==> config.mk <==
export PLATFORM = ihp-sg13g2
export DESIGN_NAME = cmn_valrdy_queue
export DESIGN_NICKNAME = d
export VERILOG_FILES = /design/src/rtl/cmn_valrdy_queue.sv
export SDC_FILE = /design/constraint.sdc
export NUM_CORES = 1
export LEC_CHECK = 0
export ABC_AREA = 1
export BUFFER_PORTS_ARGS = -buffer_cell sg13g2_buf_1
export CORE_ASPECT_RATIO = 0.5
export CORE_MARGIN = 35
export CORE_UTILIZATION = 55
export DETAILED_ROUTE_END_ITERATION = 10
export HOLD_SLACK_MARGIN = 0.03
export PLACE_DENSITY = 0.91
export SYNTH_ARGS = -nofsm -noshare
export SYNTH_HDL_FRONTEND = slang
export SYNTH_SLANG_ARGS = --single-unit
==> constraint.sdc <==
create_clock -name clk -period 1.7 [get_ports clk]
set_input_delay 0.085 -clock clk [delete_from_list [all_inputs] [get_ports clk]]
set_output_delay 0.085 -clock clk [all_outputs]
set_load 0.005 [all_outputs]
==> src/rtl/cmn_valrdy_queue.sv <==
`default_nettype none
// ============================================================================
// Module   : cmn_valrdy_queue
// Brief    : Parameterised "normal" valid/ready FIFO. It has registered
//            outputs and no enq->deq or deq_rdy->enq_rdy combinational path.
// Revision : 1.0  initial release
// ============================================================================
module cmn_valrdy_queue #(
    parameter int p_nbits       = 32,
    parameter int p_num_entries = 2
) (
    input  logic                                   clk,
    input  logic                                   reset,
    input  logic                                   enq_val,
    output logic                                   enq_rdy,
    input  logic [p_nbits-1:0]                     enq_msg,
    output logic                                   deq_val,
    input  logic                                   deq_rdy,
    output logic [p_nbits-1:0]                     deq_msg,
    output logic [$clog2(p_num_entries+1)-1:0]     num_free_entries
);

    localparam int c_PTR_W = (p_num_entries > 1) ? $clog2(p_num_entries) : 1;
    localparam int c_CNT_W = $clog2(p_num_entries + 1);

    logic [p_nbits-1:0] r_storage [0:p_num_entries-1];
    logic [c_PTR_W-1:0] r_wr_ptr;
    logic [c_PTR_W-1:0] r_rd_ptr;
    logic [c_CNT_W-1:0] r_count;

    logic               w_enq_fire;
    logic               w_deq_fire;
    logic [c_PTR_W-1:0] w_wr_ptr_nxt;
    logic [c_PTR_W-1:0] w_rd_ptr_nxt;

    // Handshake status depends on registered occupancy only.
    assign enq_rdy          = (r_count != c_CNT_W'(p_num_entries));
    assign deq_val          = (r_count != '0);
    assign deq_msg          = r_storage[r_rd_ptr];
    assign num_free_entries = c_CNT_W'(p_num_entries) - r_count;

    assign w_enq_fire = enq_val && enq_rdy;
    assign w_deq_fire = deq_val && deq_rdy;

    // Explicit wrap so that non-power-of-two depths work.
    assign w_wr_ptr_nxt = (r_wr_ptr == c_PTR_W'(p_num_entries - 1)) ? '0 : r_wr_ptr + 1'b1;
    assign w_rd_ptr_nxt = (r_rd_ptr == c_PTR_W'(p_num_entries - 1)) ? '0 : r_rd_ptr + 1'b1;

    always_ff @(posedge clk) begin
        if (reset) begin
            r_wr_ptr <= '0;
            r_rd_ptr <= '0;
            r_count  <= '0;
        end else begin
            if (w_enq_fire) begin
                r_wr_ptr <= w_wr_ptr_nxt;
            end
            if (w_deq_fire) begin
                r_rd_ptr <= w_rd_ptr_nxt;
            end
            if (w_enq_fire && !w_deq_fire) begin
                r_count <= r_count + 1'b1;
            end else if (!w_enq_fire && w_deq_fire) begin
                r_count <= r_count - 1'b1;
            end
        end
    end

    // Storage carries no reset; only the pointers and the count define validity.
    always_ff @(posedge clk) begin
        if (!reset && w_enq_fire) begin
            r_storage[r_wr_ptr] <= enq_msg;
        end
    end

endmodule
`default_nettype wire

==> flow_metrics.tcl, run 1 <==
set metrics [dict create \
    status "finished, violations left" \
    violations "fanout limit" \
    ff2ff_path_depth 6 \
    grt_pass1_wl_mm 21.4 \
    max_stage_delay_ns 0.27 \
    dp_hpwl_mm 8.62 \
    finalPower_w 0.00667 \
    tns_ns 0 \
    arrival_ns 1.30 \
    hold_depth 4 \
    hold_viol_final 0 \
    start_kind "flop" \
    setup_viol 0 \
    crit_chain "buf_1 -> buf_2 -> mux2_1 -> buf_1" \
    start_util_pct 58.0 \
    dr.max_layer_used "Metal4" \
    grt_max_degree 17 \
    drt-vias-per-instance 5.39 \
    vias 2825 \
    hp-start "enq_val" \
    endpoint_kind "output pin" \
    postSynthAreaPerCell_um2 17.9 \
    grt_pass1_vias 2910 \
    cts_num_sinks 69 \
    grt_overflow 0 \
    path_common_cell "buf_1" \
    wl_metal3_mm 5.30 \
    postRouteAntennaNets 0 \
    drc 0 \
    final.period_utilization_pct 81.7 \
    fin_crit_ns 1.39 \
    core_area_um2 9730 \
    dieWidth_um 213 \
    cts_tree "done" \
    htree_levels 4 \
    synth_top_cell_by_area "dfrbpq_1" \
    syn-cell-area_um2 5650 \
    max_freq_ghz 0.720 \
    yosysMostFrequentCell "nand2_1" \
    drt_pass1_iterations 4 \
    p_leak_nw 178 \
    placementRows 18 \
    relSlewSlack_pct 90.5 \
    crit_type "flop to output pin" \
    yosys-top-cells-count "nand2_1 (75), dfrbpq_1 (69), o21ai_1 (66)" \
    drv_fanout 1 \
    dieArea_um2 30200 \
    ys.warnings.count 1 \
    final_util_pct 82.4 \
    insertion_delay_ns 0.29 \
    antenna_found_initial 0 \
    grt_setup_unrepaired "no" \
    synth_area_leaders "dfrbpq_1 (60%), o21ai_1 (11%), mux2_1 (10%), nand2_1 (9.6%), inv_1 (3.8%)" \
    synth_flop_cell "dfrbpq_1" \
    tap_cells 0 \
    die_h_um 142 \
    diodes 0 \
    r2r-start "r_count[0]$_SDFFE_PP0P_" \
    wl_metal4_um 841 \
    wl_per_cell_um 27.3 \
    cts_buffer_depth 2 \
    worst_path_max_delay_cell "dfrbpq_1" \
    nets 551 \
    portBuffers 71 \
    required_ns 1.62 \
    cts_root_buf "buf_8" \
    gp_congestion 0.499 \
    numCtsBuffers 17 \
    synthCells 316 \
    finalClockSkew_ns 0.00238 \
    wl_mm 14.3 \
    yosysSeqAreaShare_pct 59.9 \
    synth_top_area_share_pct 59.9 \
    drive_gt1_share_pct 3.82 \
    powerDensity_nw_per_um2 832 \
    drtIter0Drc 165 \
    max-vdd-ir-drop_mv 8.86 \
    grtUsageTotal_pct 6.40 \
    ios 72 \
    tightestPinTransition_ns 0.239 \
    slew_violations 0 \
    synth_seq_cells 69 \
    cp_max_fo 8 \
    wl_metal2_mm 8.16 \
    whs_ns 0.130 \
    synth_cell_types 17 \
    max-cap-violations 0 \
    synthToLayoutAreaGrowth_pct 42.0 \
    clk_pin_slew_ns 0.03 \
    hold_class "input pin to flop" \
]
==> power by group <==
| part | internal, W | total, W | switching (W) |
|---|---|---|---|
| clock | 0.00143 | 0.00203 | 0.000606 |
| combinational | 0.000600 | 0.00125 | 0.000651 |
| sequential | 0.00312 | 0.00339 | 0.000270 |
| total | 0.00515 | 0.00667 | 0.00153 |
==> per-stage QoR <==
stage          instances  setup WS [ns]  instance area (um^2)
5_1_grt              524          0.210                  8020
6_report             524          0.310                  8020
3_5_place_dp         463          0.512                  6670
2_1_floorplan        384          0.840                  6140
3_3_place_gp         463          0.607                  6670
4_1_cts              524          0.287                  8020
==> per-layer routing <==
metal / track usage (%) / vias up
Metal4: 0.378 / 0
Metal5: 0 / -
Metal1: - / 1412
Metal3: 8.97 / 115
Metal2: 17.2 / 1298
==> final cells by class <==
class | count | area [um^2]
clock buffers | 17 | 749
clock inverters | 11 | 59.9
fillers | 346 | 1710
inverters | 40 | 220
multi-input cells | 187 | 1860
flip-flops and latches | 69 | 3380
tie cells | 69 | 501
repair buffers | 131 | 1250
==> layout by cell type (no fill, tap or decap) <==
master | netlist | final
a21oi_1 | 3 | 3
dfrbpq_1 | 69 | 69
nor2_1 | 4 | 4
buf_1 | 6 | 97
nand3_1 | 3 | 3
dlygate4sd3_1 | 0 | 33
buf_16 | 0 | 16
xnor2_1 | 1 | 1
o21ai_1 | 66 | 66
nand2_1 | 75 | 75
nor2b_1 | 1 | 1
buf_8 | 0 | 1
inv_2 | 1 | 1
mux2_1 | 32 | 32
buf_2 | 9 | 1
tiehi | 1 | 69
nand4_1 | 1 | 1
inv_1 | 39 | 50
a21oi_2 | 1 | 1
==> sequential cells by signal, summed over array words and instances (netlist names), named ones only <==
| name | count |
|---|---|
| r_rd_ptr | 1 |
| r_storage | 64 |
| r_count | 2 |
| r_wr_ptr | 1 |
==> final timing paths <==
| path | to | slack, ns |
|---|---|---|
| setup / recovery | deq_msg[22] | 0.31 |
| hold / removal | r_wr_ptr$_SDFFE_PP0P_ | 0.13 |
| setup reg to reg | r_storage[1][11]$_DFFE_PP_ | 0.40 |
| hold reg to reg | r_storage[1][1]$_DFFE_PP_ | 0.29 |
==> what timing repair did <==
item / 4_1_cts / 5_1_grt
hold buffers: 33 / 0
gates resized for setup: 0 / 0
setup endpoints to repair: 0 / 0
hold endpoints to repair: 64 / 0
setup buffers: 0 / 0
==> kinds of logic after synthesis <==
kind of cell,after synthesis,synth area share (%)
other,1,0.129
AND/OR/NAND/NOR,84,11.0
multiplexers,32,10.3
flip-flops,69,59.9
AO/OA/AOI/OAI,70,11.3
buffers and inverters,59,7.13
XOR/XNOR,1,0.257
==> worst max-delay path: cells and delay by family (launching register included) <==
family   cells  cell delay, ns
buf+inv      3            0.55
flops        1            0.27
mux          1            0.19
No activity file was read; power rests on OpenSTA's default activity.
==> run 2, diff against run 1 <==
Settings changed: CORE_UTILIZATION 55 to 49, PLACE_DENSITY 0.91 to 0.86.
Clock period 1.7 ns to 1.25 ns, I/O delays scaled along.
==> run 2 against run 1 <==
  * The flow still finishes with violations (fanout limit)
  * Total power is 35% higher
  * Sequential cell count unchanged
  * Final area up 0.52%
  * Worst hold slack lost 0.017 ns
  * Die area up 7.1%
  * Global-route usage fell by 0.94 points
  * Routed wire length shrank 7.3%
  * Non-clock buffer count is 3 higher
  * Sequential power rose by 35%
  * Critical path depth decreased by 1
  * Sequential share of layout area shrank 0.22 points
  * Register-to-register slack lost 0.33 ns
==> flow_metrics.tcl, run 2 (synthesized netlist as in run 1, its figures left out) <==
set metrics [dict create \
    numCtsBuffers 17 \
    portBuffers 71 \
    relSlewSlack_pct 90.9 \
    dieWidth_um 222 \
    drive_gt1_share_pct 4.74 \
    tap_cells 0 \
    required_ns 1.19 \
    placementRows 19 \
    drt-vias-per-instance 5.28 \
    grt_pass1_wl_mm 19.8 \
    crit_buf_inv 2 \
    cts_num_sinks 69 \
    synthToLayoutAreaGrowth_pct 42.7 \
    regToRegSetupSlack_ns 0.07 \
    max-cap-violations 0 \
    diodes 0 \
    grt_max_degree 17 \
    finalClockSkew_ns 0.00395 \
    max_freq_ghz 0.841 \
    r2r-start "r_count[0]$_SDFFE_PP0P_" \
    htree_levels 4 \
    tns_ns 0 \
    grtUsageTotal_pct 5.45 \
    hold_viol_final 0 \
    crit_chain "buf_1 -> mux2_1 -> buf_1" \
    ios 72 \
    largest_reg_flops 64 \
    final.period_utilization_pct 95.1 \
    hold_depth 4 \
    hold_class "input pin to flop" \
    dieArea_um2 32400 \
    vias 2780 \
    wl_metal3_mm 4.60 \
    critical-path-top-delay-family "buffers and inverters" \
    core_area_um2 10900 \
    insertion_delay_ns 0.29 \
    top_regs "r_storage (64), r_count (2)" \
    layout_common_cells "buf_1 (95), nand2_1 (75), dfrbpq_1 (69), tiehi (69), o21ai_1 (66)" \
    max-vdd-ir-drop_mv 14.2 \
    cp_max_fo 8 \
    violations "fanout limit" \
    worstHoldEndpoint "r_wr_ptr$_SDFFE_PP0P_" \
    arrival_ns 1.13 \
    worst_path_max_delay_cell "dfrbpq_1" \
    antenna_found_initial 0 \
    gp_congestion 0.498 \
    crit_type "flop to output pin" \
    start_util_pct 51.8 \
    wl_metal2_mm 8.14 \
    wl_per_cell_um 25.2 \
    setup_viol 0 \
    cts_buffer_depth 2 \
    wl_metal4_um 531 \
    reg2reg_to "r_storage[0][17]$_DFFE_PP_" \
    start_kind "flop" \
    grt_pass1_vias 2829 \
    cts_tree "done" \
    grt_setup_unrepaired "yes" \
    tightestPinTransition_ns 0.229 \
    slew_violations 0 \
    drc 0 \
    clk_pin_slew_ns 0.03 \
    cts_resized 0 \
    layout_commonest_cell "buf_1" \
    dp_hpwl_mm 8.94 \
    fin_crit_ns 1.19 \
    ff2ff_path_depth 6 \
    powerDensity_nw_per_um2 1120 \
    postRouteAntennaNets 0 \
    finalPower_w 0.00899 \
    status "finished, violations left" \
    grt_overflow 0 \
    setup_slack_ns 0.0611 \
    drt_pass1_iterations 4 \
    endpoint_kind "output pin" \
    p_leak_nw 251 \
    die_h_um 146 \
    drtIter0Drc 244 \
    nets 554 \
    place_ws_ns 0.144 \
    drv_fanout 1 \
    hp-start "enq_val" \
    wl_mm 13.3 \
    path_common_cell "buf_1" \
    regMostFlops "r_storage" \
    cts_root_buf "buf_8" \
    max_stage_delay_ns 0.31 \
]
-- run 2: changes by cell type in the layout (fill, tap and decap cells not counted), sizes merged --
cell,delta
buf,+3
-- run 2: layout make-up --
cell class                 count  area [um^2]
clock buffer                  17          749
clock inverter                11         59.9
fill                         423         2830
inverter                      40          220
multi-input combinational    187         1860
sequential                    69         3380
tie                           69          501
timing repair buffer         134         1290
-- run 2: how the worst max path moves through the flow --
stage                                 start                    endpoint  depth (start not counted)
finish                                 flop                 deq_msg[13]                          3
global route                           flop                  deq_msg[0]                          3
CTS                                    flop                 deq_msg[16]                          3
detailed placement  r_count[0]$_SDFFE_PP0P_  r_storage[0][16]$_DFFE_PP_                          6
global placement    r_count[0]$_SDFFE_PP0P_  r_storage[0][17]$_DFFE_PP_                          6
floorplan           r_count[0]$_SDFFE_PP0P_   r_storage[0][0]$_DFFE_PP_                          7
-- run 2: worst register-to-register path: cells and delay by family, from the launching register on --
family | cells | stage delay (ns)
buffers and inverters | 3 | 0.42
AND/OR/NAND/NOR | 1 | 0.16
AO/OA/AOI/OAI | 2 | 0.23
flip-flops | 1 | 0.24
-- run 2: what timing repair did --
action | CTS | global route
hold endpoints to repair | 65 | 0
hold buffers | 33 | 0
setup buffers | 0 | 0
setup endpoints to repair | 0 | 3
-- run 2: where the power goes --
| group | total, W | switching [W] | internal (W) |
|---|---|---|---|
| Clock | 0.00273 | 0.000790 | 0.00194 |
| Sequential | 0.00459 | 0.000342 | 0.00425 |
| Combinational | 0.00168 | 0.000852 | 0.000826 |
| Total | 0.00899 | 0.00198 | 0.00701 |
-- run 2: per-stage QoR --
| step | utilization [%] | area (um^2) | hold slack (ns) | std cells |
|---|---|---|---|---|
| finish | 74.0 | 8060 | 0.113 | 527 |
| global route | 74.0 | 8060 | 0.102 | 527 |
| CTS | 74.0 | 8060 | 0.0834 | 527 |
| detailed placement | 61.6 | 6710 | 0.231 | 466 |
| global placement | 61.6 | 6710 | 0.222 | 466 |
| floorplan | - | 6140 | 0.115 | 384 |
-- run 2: metal layers --
layer / vias up / track usage, % / share of wire (%)
Metal5: - / 0 / 0
Metal4: 0 / 0.0793 / 4.0
Metal3: 85 / 7.09 / 35
Metal2: 1274 / 15.5 / 61
Metal1: 1421 / - / -
==> run 3, diff against run 2 <==
Settings changed: ABC_CLOCK_PERIOD_IN_PS from default to 1100, CORE_UTILIZATION 49 to 54, PLACE_DENSITY 0.86 to 0.9.
Clock period 1.25 ns to 1.1 ns, I/O delays scaled along.
==> run 3 against run 2 <==
  * The flow still finishes with violations (fanout limit)
  * Final area up 1.9%
  * Via count up 7.0%
  * Combinational power up 25%
  * Core utilization up 9.6 points
  * Non-clock buffer count up 11
  * Sequential power up 14%
  * First-iteration DRC count down 8.6%
  * Clock skew down 0.00065 ns
==> flow_metrics.tcl, run 3 (synthesized netlist as in run 1, its figures left out) <==
set metrics [dict create \
    crit_buf_inv 3 \
    crit_type "flop to flop" \
    synthToLayoutAreaGrowth_pct 45.5 \
    endpoint_kind "flop" \
    layout_commonest_cell "buf_1" \
    tightestPinTransition_ns 0.173 \
    wl_metal3_mm 5.52 \
    drtIter0Drc 223 \
    worst_path_max_delay_cell "dfrbpq_1" \
    fin_crit_ns 1.07 \
    relSlewSlack_pct 93.1 \
    dieArea_um2 30500 \
    whs_ns 0.0863 \
    cp_max_fo 8 \
    place_ws_ns 0.0770 \
    setup_viol 0 \
    max_freq_ghz 0.939 \
    drv_fanout 1 \
    tap_cells 0 \
    diodes 0 \
    layout_common_cells "buf_1 (95), nand2_1 (74), tiehi (69)" \
    finalClockSkew_ns 0.00330 \
    start_kind "flop" \
    vias 2974 \
    stdcell_area_um2 8210 \
    wl_per_cell_um 28.4 \
    setup_slack_ns 0.0348 \
    drt-vias-per-instance 5.53 \
    hold_class "input pin to flop" \
    cts_num_sinks 69 \
    regMostFlops "r_storage" \
    drc 0 \
    clk_pin_slew_ns 0.03 \
    portBuffers 71 \
    final_cells 538 \
    critical-path-top-delay-family "buffers and inverters" \
    cts_buffer_depth 2 \
    p_leak_nw 183 \
    antenna_found_initial 0 \
    drt_pass1_iterations 4 \
    placed_area_um2 6740 \
    grt_overflow 0 \
    ff_latch_area_um2 3380 \
    crit_chain "inv_2 -> a21oi_2 -> nand3_1 -> buf_4 -> buf_2 -> nand2_1 -> o21ai_1" \
    wl_metal4_mm 1.33 \
    violations "fanout limit" \
    final.period_utilization_pct 96.8 \
    max-cap-violations 0 \
    required_ns 1.27 \
    grt_pass1_wl_mm 21.8 \
    postRouteAntennaNets 0 \
    grt_pass1_vias 2940 \
    cts_root_buf "buf_8" \
    insertion_delay_ns 0.29 \
    largest_reg_flops 64 \
    multiInputGateArea_um2 1860 \
    wl_metal2_mm 8.46 \
    cts_tree "done" \
    wl_mm 15.3 \
    htree_levels 4 \
    max_stage_delay_ns 0.19 \
    nets 565 \
    ios 72 \
    status "finished, violations left" \
    num-fill-cells 308 \
    post-place-cells 465 \
    gp_congestion 0.494 \
    powerDensity_nw_per_um2 1270 \
    numCtsBuffers 17 \
    placementRows 18 \
    slew_violations 0 \
    dp_hpwl_mm 9.14 \
    grtUsageTotal_pct 6.41 \
    arrival_ns 1.23 \
    core_area_um2 9830 \
    max-vdd-ir-drop_mv 16.7 \
    drive_gt1_share_pct 7.25 \
    dieWidth_um 215 \
    grt_max_degree 17 \
    start_util_pct 57.4 \
    die_h_um 142 \
    top_regs "r_storage (64), r_count (2)" \
    hold_viol_final 0 \
]
==> run 3: cell types whose count changed in the layout (fill, tap and decap cells not counted), sizes merged <==
cell  previous run  this run
buf            118       129
==> run 3: final timing paths <==
path / start / end / slack, ns / cells past startpoint
setup / recovery: r_count[0]$_SDFFE_PP0P_ / r_storage[0][29]$_DFFE_PP_ / 0.03 / 7
hold / removal: enq_val / r_count[1]$_SDFFE_PP0P_ / 0.09 / 5
setup reg to reg: r_count[0]$_SDFFE_PP0P_ / r_storage[0][29]$_DFFE_PP_ / 0.03 / 7
hold reg to reg: r_storage[1][1]$_DFFE_PP_ / r_storage[1][1]$_DFFE_PP_ / 0.29 / 2
==> run 3: per-stage QoR <==
stage          setup TNS [ns]  total power, W  utilization [%]
4_1_cts                     0          0.0103             82.4
3_3_place_gp                0         0.00694             68.6
2_1_floorplan               0         0.00624                -
6_report                    0          0.0105             83.6
5_1_grt               -0.0613          0.0109             83.6
3_5_place_dp                0         0.00706             68.6
==> run 3: layout make-up <==
cell class                 count  area share (%)
multi-input combinational    187            22.7
tie                           69            6.10
clock buffer                  17            9.12
timing repair buffer         145            17.5
sequential                    69            41.2
inverter                      40            2.67
clock inverter                11           0.729
==> run 3: where the power goes <==
| part | internal (W) | switching (W) |
|---|---|---|
| Clock | 0.00220 | 0.000927 |
| Combinational | 0.00101 | 0.00109 |
| Sequential | 0.00483 | 0.000406 |
| Total | 0.00804 | 0.00242 |
==> run 3: timing repair <==
action / CTS / global route
setup buffers: 0 / 12
endpoints found under the hold margin: 67 / 0
cloned: 0 / 0
endpoints found under the setup margin: 23 / 62
gates resized for setup: 2 / 8
hold buffers: 33 / 0
pin swaps: 0 / 3
==> run 3: tightest hold or removal path: cells and delay by family <==
family                 cells  cell delay (ns)
buffers and inverters      1             0.08
AND/OR/NAND/NOR            4             0.21
==> run 3: layer usage <==
layer,global-route usage (%),part of all wire (%)
Metal2,18.0,55
Metal4,0.463,8.7
Metal3,8.33,36
Metal5,0,0
